==> src/rtl/conv_accum_out.sv <==
// Purpose : 3x3 convolution output stage. Accumulates TAPS signed pixel*weight products on top of a
//           per-window bias, then applies shift, optional ReLU and saturation to OUT_W bits.
// Latency : result presented (out_valid) one cycle after the last tap of a window is accepted.
// Backpr. : in_ready drops while a result is pending; the result is held until out_valid & out_ready.
// Ports   : clk/rst (sync, active-high) | clr aborts the current window (ignored while a result is pending)
//           in_valid/in_ready/pixel/weight/bias/relu_en : tap input, bias and relu_en sampled on first tap
//           out_valid/out_ready/out_data/out_sat : result output | busy : window in progress or result pending
module conv_accum_out #(
  parameter int DATA_W = 8,
  parameter int ACC_W  = 20,
  parameter int TAPS   = 9,
  parameter int SHIFT  = 0,
  parameter int OUT_W  = 8
) (
  input  logic                     clk,
  input  logic                     rst,
  input  logic                     clr,
  input  logic                     in_valid,
  output logic                     in_ready,
  input  logic signed [DATA_W-1:0] pixel,
  input  logic signed [DATA_W-1:0] weight,
  input  logic signed [ACC_W-1:0]  bias,
  input  logic                     relu_en,
  output logic                     out_valid,
  input  logic                     out_ready,
  output logic signed [OUT_W-1:0]  out_data,
  output logic                     out_sat,
  output logic                     busy
);

  localparam int CNT_W = (TAPS > 1) ? $clog2(TAPS) : 1;
  localparam logic [CNT_W-1:0] CNT_LAST = CNT_W'(TAPS - 1);
  // Signed OUT_W range expressed at accumulator width for the clamp compare.
  localparam logic signed [ACC_W-1:0] OUT_MAX = {{(ACC_W-OUT_W+1){1'b0}}, {(OUT_W-1){1'b1}}};
  localparam logic signed [ACC_W-1:0] OUT_MIN = {{(ACC_W-OUT_W+1){1'b1}}, {(OUT_W-1){1'b0}}};

  typedef enum logic {
    ST_ACCUM  = 1'b0,
    ST_OUTPUT = 1'b1
  } state_t;

  state_t                    state_q, state_d;
  logic [CNT_W-1:0]          cnt_q, cnt_d;
  logic signed [ACC_W-1:0]   acc_q, acc_d;
  logic                      relu_q, relu_d;
  logic signed [OUT_W-1:0]   out_data_q, out_data_d;
  logic                      out_sat_q, out_sat_d;

  logic signed [2*DATA_W-1:0] px_ext, wt_ext, prod;
  logic signed [ACC_W-1:0]    prod_ext, acc_base, acc_sum, shifted, rect;
  logic                       relu_sel, first_tap;
  logic signed [OUT_W-1:0]    res_data;
  logic                       res_sat;

  assign first_tap = (cnt_q == '0);

  // Datapath: product, running sum and the finished-result formatting. The
  // result is computed from the sum being loaded on the last tap so it can be
  // registered at the same edge as the state change.
  always_comb begin
    px_ext   = {{DATA_W{pixel[DATA_W-1]}}, pixel};
    wt_ext   = {{DATA_W{weight[DATA_W-1]}}, weight};
    prod     = px_ext * wt_ext;
    prod_ext = {{(ACC_W-2*DATA_W){prod[2*DATA_W-1]}}, prod};
    acc_base = first_tap ? bias : acc_q;
    acc_sum  = acc_base + prod_ext;          // wraps modulo 2^ACC_W
    shifted  = acc_sum >>> SHIFT;
    // A one-tap window has its first and last tap on the same edge.
    relu_sel = first_tap ? relu_en : relu_q;
    rect     = (relu_sel && shifted[ACC_W-1]) ? '0 : shifted;
    res_data = rect[OUT_W-1:0];
    res_sat  = 1'b0;
    if (rect > OUT_MAX) begin
      res_data = OUT_MAX[OUT_W-1:0];
      res_sat  = 1'b1;
    end else if (rect < OUT_MIN) begin
      res_data = OUT_MIN[OUT_W-1:0];
      res_sat  = 1'b1;
    end
  end

  always_comb begin
    state_d    = state_q;
    cnt_d      = cnt_q;
    acc_d      = acc_q;
    relu_d     = relu_q;
    out_data_d = out_data_q;
    out_sat_d  = out_sat_q;
    case (state_q)
      ST_ACCUM: begin
        if (clr) begin
          cnt_d = '0;                        // any tap in this cycle is dropped
        end else if (in_valid) begin
          acc_d = acc_sum;
          if (first_tap) relu_d = relu_en;
          if (cnt_q == CNT_LAST) begin
            cnt_d      = '0;
            state_d    = ST_OUTPUT;
            out_data_d = res_data;
            out_sat_d  = res_sat;
          end else begin
            cnt_d = cnt_q + CNT_W'(1);
          end
        end
      end
      ST_OUTPUT: begin
        // clr is deliberately ignored here so a finished result is never lost.
        if (out_ready) state_d = ST_ACCUM;
      end
      default: state_d = ST_ACCUM;
    endcase
  end

  always_ff @(posedge clk) begin
    if (rst) begin
      state_q    <= ST_ACCUM;
      cnt_q      <= '0;
      acc_q      <= '0;
      relu_q     <= 1'b0;
      out_data_q <= '0;
      out_sat_q  <= 1'b0;
    end else begin
      state_q    <= state_d;
      cnt_q      <= cnt_d;
      acc_q      <= acc_d;
      relu_q     <= relu_d;
      out_data_q <= out_data_d;
      out_sat_q  <= out_sat_d;
    end
  end

  // All outputs come straight from registered state.
  assign in_ready  = (state_q == ST_ACCUM);
  assign out_valid = (state_q == ST_OUTPUT);
  assign out_data  = out_data_q;
  assign out_sat   = out_sat_q;
  assign busy      = (cnt_q != '0) || (state_q == ST_OUTPUT);

endmodule

==> config.mk <==
export PLATFORM = ihp-sg13g2
export DESIGN_NAME = conv_accum_out
export DESIGN_NICKNAME = d
export VERILOG_FILES = /design/src/rtl/conv_accum_out.sv
export SDC_FILE = /design/constraint.sdc
export NUM_CORES = 1
export LEC_CHECK = 0
export ABC_CLOCK_PERIOD_IN_PS = 3900
export BUFFER_PORTS_ARGS = -buffer_cell sg13g2_buf_2
export CAP_MARGIN = 15
export CORE_MARGIN = 20
export CORE_UTILIZATION = 40
export DETAILED_ROUTE_END_ITERATION = 12
export RECOVER_POWER = 50
export SKIP_CTS_REPAIR_TIMING = 1
export SLEW_MARGIN = 20
export SYNTH_ARGS = -nofsm -noshare
export SYNTH_HDL_FRONTEND = slang
export SYNTH_SLANG_ARGS = --single-unit
export TNS_END_PERCENT = 20
==> constraint.sdc <==
create_clock -name clk -period 3.9 [get_ports clk]
set_clock_uncertainty 0.1 [all_clocks]
set_input_delay 0 -clock clk [delete_from_list [all_inputs] [get_ports clk]]
set_output_delay 0 -clock clk [all_outputs]
set_load 0.02 [all_outputs]
==> metrics, run 1 <==
Initial Utilization=41.1%; Worst Hold Class=in -> reg; vias per cell=6.01; flops & latches, synth=35; period utilization=95.9%; Worst-Skew Late Latency=0.17 ns; peak supply drop=6.31 mV; pins over their fanout limit=0; CTS root buf=buf_8; diode count=0; launch point of the worst path=cnt_q[2]$_SDFFE_PP0P_; H-tree depth=3; Pleak=1010 nW; Routed Metal4 length=790 um; DRT Pass-1 Iters=5; crit path DAT=3.67 ns; Final HPWL DP=20700 um; number of global-route vias before repair=6515; WP depth=22; failing checks=negative hold slack; Least-Margin Pin Slew=0.313 ns; Multi-input gate area=9080 um^2; Syn Inst Count=1020; Synth Area per Inst=11.4 um^2; Fin Hold WS=-0.000528 ns; GRT overflow=0; crit path launch type=flip-flop; Crit. End Element=flip-flop; cell accounting for the most synthesized area=xnor2_1; PwrDens=234 nW/um^2; GR Util Metal3=10.8%; row cnt=44; relative slew slack=87.5%; setup_tns=0 ns; FF-to-FF End=out_data[1]$_SDFFE_PP0P_; area of the core=28300 um^2; Clock Sinks=35; R2R cell count=22; Final Instance Area=12800 um^2; top cell type's share of synthesized area=14.8%; DRT antenna net count=0; critical path class=reg -> reg; Required @ worst endpoint=3.82 ns; vias post-DR=6929; Metal4 usage=0%; Initial DRC Count=342; Die X=211 um; Metal2 wire length=14000 um; post-DR wirelength/cell=21.6 um; clock buffer depth=2; CP bufs+invs=3; Yosys warning count=1; top post-synthesis cells by area=xnor2_1 15%, dfrbpq_1 15%, nand2_1 9.0%; Die Y=211 um; share of cells above drive strength 1=6.85%; Placed Instances=1101; placer congestion estimate=0.495; Syn Std Cell Area=11700 um^2; CTS buffer count=9; Clock transition at path regs=0.03 ns; Crit path largest cell delay=0.25 ns; first-pass GRT wire length=38800 um; most frequent CP cell=xnor2_1; CP max stage cell=or4_1; Layout Cells excl Fill=1153; Final nets=1192; critical path's top delay family=XOR/XNOR gates; outcome=finished with violations; Hold Violations, Final=1; I/O Pins=54; I/O Buffers=53; sequential share of the synthesized area=14.7%; Tmin final=3.74 ns; Most Crowded Layer GR=Metal2; Area Growth Syn to Fin=10.0%; Reg area=1720 um^2; max frequency=267 MHz; post-synthesis cell type count=35; initial antenna violation count=0; Die ar.=44400 um^2; Total Routed Length=24900 um; fillcell total=1863; worst path cell trace=nor4_2, buf_8, mux2_2, xnor2_1, xnor2_1, xnor2_1, xnor2_1, xor2_1, xnor2_1, a22oi_1, a22oi_1, nand4_1, buf_2, a221oi_1, buf_1, o21ai_1, xnor2_1, or4_1, nor4_2, a21oi_2, or2_1, a221oi_1; Total GRT Usage=7.09%; final setup violation count=0; Max-Cap Viols=0; Post-DP Area=12200 um^2; Metal3 routed WL=10000 um; CTS tree=built; CP endpoint=out_data[1]$_SDFFE_PP0P_; final slew viol count=0; Tapcells=0; R2R setup slack=0.16 ns; worst-path maximum fanout=8; reg2reg start=cnt_q[2]$_SDFFE_PP0P_; pin count of the biggest net entering global routing=9; DRC viols=0; grt Metal2 use=18.4%
[layout make-up]
cell class	instances	share of cell area (%)
clock buffers	9	1.66
clock inverters	5	0.212
inverters	37	1.57
multi-input cells	870	70.8
flip-flops and latches	35	13.4
tie cells	35	1.98
repair buffers	162	10.4
[cell usage in the layout, fill, tap and decap left out]
cell,netlist,layout
a21o_1,27,27
a21oi_1,80,78
a21oi_2,2,4
a221oi_1,23,23
a22oi_1,21,21
and2_1,22,22
and3_1,7,7
and3_2,2,2
and4_1,5,4
and4_2,0,1
buf_1,52,107
buf_2,17,48
buf_4,4,2
buf_8,4,11
dfrbpq_1,35,34
dfrbpq_2,0,1
dlygate4sd3_1,0,3
inv_1,37,42
mux2_1,29,28
mux2_2,2,3
nand2_1,145,145
nand2_2,2,2
nand2b_1,32,32
nand3_1,32,32
nand3b_1,6,6
nand4_1,12,12
nor2_1,102,101
nor2_2,0,1
nor2b_1,18,18
nor3_1,15,15
nor4_1,4,3
nor4_2,3,4
o21ai_1,91,91
or2_1,21,21
or3_1,9,9
or4_1,2,2
tiehi,1,35
xnor2_1,119,119
xor2_1,37,37
[through the flow]
step                      hold slack (ns)  utilization [%]  power (mW)  setup slack, ns
final                           -0.000528             45.2        3.00            0.159
after global placement             0.0827             43.2        2.51           0.0941
after detailed placement           0.0833             43.2        2.53          -0.0151
after CTS                         -0.0941             44.0        2.82          -0.0278
after global routing              0.00233             45.2        3.25           -0.109
after floorplan                   0.00932                -        2.15            0.449
[cell families after synthesis]
logic type             Yosys count  synth area share, %
flip-flops                      35                 14.7
other                            1               0.0623
XOR/XNOR                       156                 19.4
multiplexers                    31                 4.86
AND/OR/NAND/NOR                439                 32.0
buffers and inverters          114                 7.60
AO/OA/AOI/OAI                  244                 21.3
[synth_stat cells]
cell type and n:
or3_1 9, xor2_1 37, and2_1 22, nor4_2 3
or4_1 2, nand2b_1 32, mux2_1 29, o21ai_1 91
buf_1 52, a21o_1 27, nor4_1 4, buf_2 17
nor3_1 15, inv_1 37, tiehi 1, nor2b_1 18
and4_1 5, mux2_2 2, nand2_1 145, nand4_1 12
a221oi_1 23, nor2_1 102, buf_4 4, nand2_2 2
xnor2_1 119, nand3b_1 6, and3_1 7, a21oi_2 2
and3_2 2, or2_1 21, a22oi_1 21, buf_8 4
a21oi_1 80, dfrbpq_1 35, nand3_1 32
[tightest hold or removal path: stages]
cell,delay (ns)
buf_2,0.09
a21oi_1,0.04
nor2_1,0.06
nor3_1,0.05
[flip-flops by register name, summed over array words and instances, names as in the netlist]
name,flops
cnt_q,4
out_data,8
relu_q,1
out_valid,1
out_sat,1
acc_q,20
[per-layer routing]
| layer | part of all wire, % | vias to the layer above |
|---|---|---|
| Metal1 | - | 3689 |
| Metal4 | 3.2 | 6 |
| Metal2 | 56 | 3092 |
| Metal5 | 0.10 | - |
| Metal3 | 40 | 142 |
[power breakdown]
group | switching (mW) | internal, mW
registers | 0.0193 | 0.565
clock network | 0.103 | 0.173
logic | 1.24 | 0.895
total | 1.37 | 1.63
[how the worst min path moves through the flow]
stage / cells past startpoint / to / from / slack (ns)
6_report: 4 / cnt_q[3]$_SDFFE_PP0P_ / clr / -0.0005
2_1_floorplan: 2 / relu_q$_SDFFE_PP0P_ / relu_en / 0.009
5_1_grt: 4 / cnt_q[3]$_SDFFE_PP0P_ / clr / 0.002
4_1_cts: 2 / acc_q[17]$_SDFFE_PP0P_ / rst / -0.09
3_5_place_dp: 2 / acc_q[18]$_SDFFE_PP0P_ / rst / 0.08
3_3_place_gp: 2 / acc_q[18]$_SDFFE_PP0P_ / rst / 0.08
(Power assumes the default switching activity.)
==> run 2, diff against run 1 <==
- REMOVE_ABC_BUFFERS: default -> 1
==> metrics, run 2 (synthesis results as in run 1) <==
CP max stage cell=or4_1; dpl ws=-0.0222 ns; Tmin final=3.75 ns; crit path launch type=flip-flop; PwrDens=234 nW/um^2; GRT overflow=0; switch share=45.2%; worst path cell trace=nor4_2, buf_8, buf_1, mux2_1, xor2_1, xor2_1, xor2_1, buf_1, nand4_1, a22oi_1, buf_1, buf_1, nand3b_1, nor4_2, a221oi_1, a21o_1, a221oi_1, buf_2, mux2_1, nand2b_2, or4_1, o21ai_1, buf_4, a221oi_1; final slew viol count=0; CTS tree=built; I/O Pins=54; I/O Buffers=53; number of global-route vias before repair=6516; post-DR wirelength/cell=21.5 um; DRC viols=0; pins over their fanout limit=0; Die Y=211 um; worst-path maximum fanout=7; Logic pwr share=71.5%; final setup violation count=0; period utilization=96.2%; area of the core=28300 um^2; most frequent CP cell=buf_1; Routed Metal4 length=669 um; diode count=0; DRT Pass-1 Iters=5; DRT antenna net count=0; CP bufs+invs=7; Area Growth Syn to Fin=10.7%; critical path class=reg -> reg; Multi-input gate area=9100 um^2; row cnt=44; Fin Hold WS=-0.00812 ns; NetSw=1.36 mW; placer congestion estimate=0.508; crit path DAT=3.69 ns; Clock power frac=9.1%; peak supply drop=11.6 mV; Worst-Skew Late Latency=0.17 ns; Die ar.=44400 um^2; CTS buffer count=9; Metal2 wire length=14000 um; fillcell total=1857; commonest non-fill, non-tap cells in the layout=144 x nand2_1, 119 x xnor2_1, 112 x buf_1; Die X=211 um; Final HPWL DP=20300 um; Hold Violations, Final=1; commonest non-fill, non-tap cell in the layout=nand2_1; first-pass GRT wire length=39000 um; Total Routed Length=24900 um; Clock transition at path regs=0.03 ns; Required @ worst endpoint=3.83 ns; setup_tns=0 ns; Clock Sinks=35; final core utilization=45.5%; Crit. End Element=flip-flop; max reg flops=20; H-tree depth=3; Worst Hold Class=in -> reg; pin count of the biggest net entering global routing=9; outcome=finished with violations; share of cells above drive strength 1=7.76%; Metal3 routed WL=10300 um; vias per cell=6.05; failing checks=negative hold slack; Reg area=1720 um^2; Crit path largest cell delay=0.22 ns; Max-Cap Viols=0; Reg power frac=19.4%; Initial Utilization=41.1%; clock buffer depth=2; R2R setup slack=0.15 ns; Total GRT Usage=7.13%; vias post-DR=7017; Final WS setup=0.149 ns; Pleak=1000 nW; Tapcells=0; internal power=1.65 mW; Biggest register=acc_q; CTS root buf=buf_8; Initial DRC Count=344; Least-Margin Pin Slew=0.352 ns; max frequency=267 MHz; Final nets=1199; critical path's top delay family=simple AND/OR/NAND/NOR gates; initial antenna violation count=0; relative slew slack=86.0%
==> run 2: cell types whose count changed in the layout (fill, tap and decap cells not counted), sizes merged <==
cell  previous run  this run
buf            168       175
==> run 2: power by group through the flow <==
stage	clock network [mW]	logic, mW	registers (mW)
floorplan	0	1.52	0.581
global placement	0	1.91	0.589
detailed placement	0	1.92	0.590
CTS	0.278	1.93	0.586
global route	0.295	2.39	0.591
finish	0.274	2.15	0.586
==> run 2: worst register-to-register path, stage by stage, from the launching register on <==
cell      delay [ns]
dfrbpq_2        0.19
nor4_2          0.17
buf_8           0.12
buf_1           0.07
mux2_1          0.19
xor2_1          0.17
xor2_1          0.15
xor2_1          0.15
buf_1           0.15
nand4_1         0.19
a22oi_1         0.20
buf_1           0.11
buf_1           0.06
nand3b_1        0.11
nor4_2          0.15
a221oi_1        0.08
a21o_1          0.14
a221oi_1        0.15
buf_2           0.14
mux2_1          0.16
nand2b_2        0.11
or4_1           0.22
o21ai_1         0.07
buf_4           0.17
a221oi_1        0.08
==> run 2: cell type report <==
cell class              instances  area share [%]
tie cells                      35            1.97
inverters                      37            1.56
multi-input cells             870            70.5
clock inverters                 5           0.211
repair buffers                169            10.7
flip-flops and latches         35            13.3
clock buffers                   9            1.65
==> run 2: path summary, 6_finish.rpt <==
| check | start | endpoint | cells past startpoint |
|---|---|---|---|
| worst max-delay path | cnt_q[3]$_SDFFE_PP0P_ | out_data[0]$_SDFFE_PP0P_ | 24 |
| worst min-delay path | clr | cnt_q[3]$_SDFFE_PP0P_ | 4 |
| worst max register to register | cnt_q[3]$_SDFFE_PP0P_ | out_data[0]$_SDFFE_PP0P_ | 24 |
| worst min register to register | acc_q[18]$_SDFFE_PP0P_ | acc_q[18]$_SDFFE_PP0P_ | 2 |
==> run 2: per-stage QoR <==
step | area, um^2 | power, mW | cells
after floorplan | 11200 | 2.10 | 977
after global placement | 12200 | 2.50 | 1094
after detailed placement | 12200 | 2.51 | 1094
after CTS | 12400 | 2.80 | 1108
after global routing | 12900 | 3.27 | 1160
final | 12900 | 3.01 | 1160
==> run 2: metal layers <==
layer | share of wire (%) | track usage (%) | vias up
Metal5 | 0 | 0 | -
Metal4 | 2.7 | 0.0597 | 0
Metal3 | 41 | 10.9 | 134
Metal2 | 56 | 18.4 | 3182
Metal1 | - | - | 3701
==> run 3, diff against run 2 <==
- CTS_BUF_LIST: default -> sg13g2_buf_16
- MAX_ROUTING_LAYER: default -> Metal4
- SETUP_SLACK_MARGIN: default -> 0.15
==> metrics, run 3 (synthesis results as in run 1) <==
Tmin final=3.74 ns; Die ar.=44400 um^2; row cnt=44; Required @ worst endpoint=3.82 ns; Clock transition at path regs=0.02 ns; Routed Metal4 length=1100 um; Reg area=1720 um^2; DRC viols=0; vias per cell=6.01; number of global-route vias before repair=6554; Biggest register=acc_q; share of cells above drive strength 1=7.64%; pin count of the biggest net entering global routing=9; CTS buffer count=9; Pleak=987 nW; Initial Utilization=41.1%; Least-Margin Pin Slew=0.361 ns; Metal2 wire length=13900 um; setup_tns=0 ns; GRT overflow=0; Die Y=211 um; diode count=0; crit path DAT=3.66 ns; max reg flops=20; Clock Sinks=35; critical path class=reg -> reg; Final HPWL DP=20300 um; Final WS setup=0.159 ns; most frequent CP cell=buf_1; CTS tree=built; unrepaired setup endpoints after global routing=true; Total Routed Length=25500 um; Final Instance Area=13400 um^2; Fin Hold WS=0.00577 ns; Total GRT Usage=9.92%; Post-DP Area=12200 um^2; peak supply drop=8.87 mV; outcome=complete, no violations; Worst-Skew Late Latency=0.16 ns; hold path endpoint=cnt_q[3]$_SDFFE_PP0P_; Area Growth Syn to Fin=14.7%; FF-to-FF End=out_data[3]$_SDFFE_PP0P_; I/O Pins=54; R2R setup slack=0.16 ns; R2R cell count=38; Metal3 routed WL=10500 um; commonest non-fill, non-tap cell in the layout=nand2_1; final setup violation count=0; initial antenna violation count=0; Crit. End Element=flip-flop; Tapcells=0; area of the core=28300 um^2; crit path launch type=flip-flop; H-tree depth=3; I/O Buffers=53; Initial DRC Count=369; placer congestion estimate=0.629; DRT antenna net count=0; relative slew slack=85.6%; DRT Pass-1 Iters=5; clock buffer depth=2; dpl ws=-0.0222 ns; Final nets=1230; final slew viol count=0; post-DR wirelength/cell=21.4 um; CP max stage cell=dfrbpq_2; Max-Cap Viols=0; final core utilization=47.2%; Die X=211 um; CTS root buf=buf_16; max frequency=267 MHz; vias post-DR=7163; min-delay src=clr; pins over their fanout limit=0; Hold Path Stages=4; Hold Violations, Final=0; Multi-input gate area=9100 um^2; PwrDens=245 nW/um^2; fillcell total=1811; worst-path maximum fanout=6; commonest non-fill, non-tap cells in the layout=144 x nand2_1, 142 x buf_1, 119 x xnor2_1; Worst Hold Class=in -> reg; reg2reg start=cnt_q[3]$_SDFFE_PP0P_; period utilization=95.9%; Crit path largest cell delay=0.18 ns; first-pass GRT wire length=39100 um
-- run 3: cell count changes in the layout (fill, tap and decap cells not counted) --
cell / previous run / this run
a21oi_1: 80 / 79
dfrbpq_2: 4 / 3
dfrbpq_1: 31 / 32
a21oi_2: 2 / 3
buf_16: 0 / 10
buf_1: 112 / 142
buf_8: 11 / 2
-- run 3: power by group --
group | switching, mW | total [mW] | internal [mW]
sequential | 0.0209 | 0.586 | 0.566
clock | 0.125 | 0.464 | 0.338
combinational | 1.27 | 2.22 | 0.951
-- run 3: worst max-delay path by stage --
stage                                from                  endpoint  slack [ns]  depth (start not counted)
detailed placement  cnt_q[1]$_SDFFE_PP0P_  out_data[4]$_SDFFE_PP0P_       -0.02                         21
finish              cnt_q[3]$_SDFFE_PP0P_  out_data[3]$_SDFFE_PP0P_        0.16                         38
global route        cnt_q[1]$_SDFFE_PP0P_  out_data[3]$_SDFFE_PP0P_       -0.13                         38
global placement    cnt_q[1]$_SDFFE_PP0P_  out_data[4]$_SDFFE_PP0P_        0.07                         20
floorplan           cnt_q[1]$_SDFFE_PP0P_  out_data[0]$_SDFFE_PP0P_       -0.22                         18
CTS                 cnt_q[1]$_SDFFE_PP0P_  out_data[4]$_SDFFE_PP0P_       -0.06                         21
-- run 3: final cells by class --
| class | count | share of cell area (%) |
|---|---|---|
| clock inverters | 5 | 0.204 |
| multi-input cells | 870 | 68.1 |
| inverters | 37 | 1.51 |
| tie cells | 35 | 1.90 |
| repair buffers | 200 | 12.3 |
| clock buffers | 9 | 3.05 |
| flip-flops and latches | 35 | 12.9 |
-- run 3: per-layer routing --
layer / track usage (%) / vias up / part of all wire (%)
Metal5: - / - / 0
Metal2: 18.2 / 3222 / 54
Metal3: 11.2 / 183 / 41
Metal1: - / 3758 / -
Metal4: 0.0597 / 0 / 4.3
-- run 3: critical path, delay by kind of cell, from the launching register on --
kind | cells | cell delay [ns]
buf+inv | 30 | 2.17
compound gates | 1 | 0.13
mux | 1 | 0.17
simple gates | 2 | 0.26
flops | 1 | 0.18
xor+xnor | 4 | 0.59
-- run 3: stage by stage --
stage	std cells	total power, mW
6_report	1191	3.27
5_1_grt	1191	3.53
4_1_cts	1108	2.99
3_5_place_dp	1094	2.51
3_3_place_gp	1094	2.50
2_1_floorplan	977	2.10
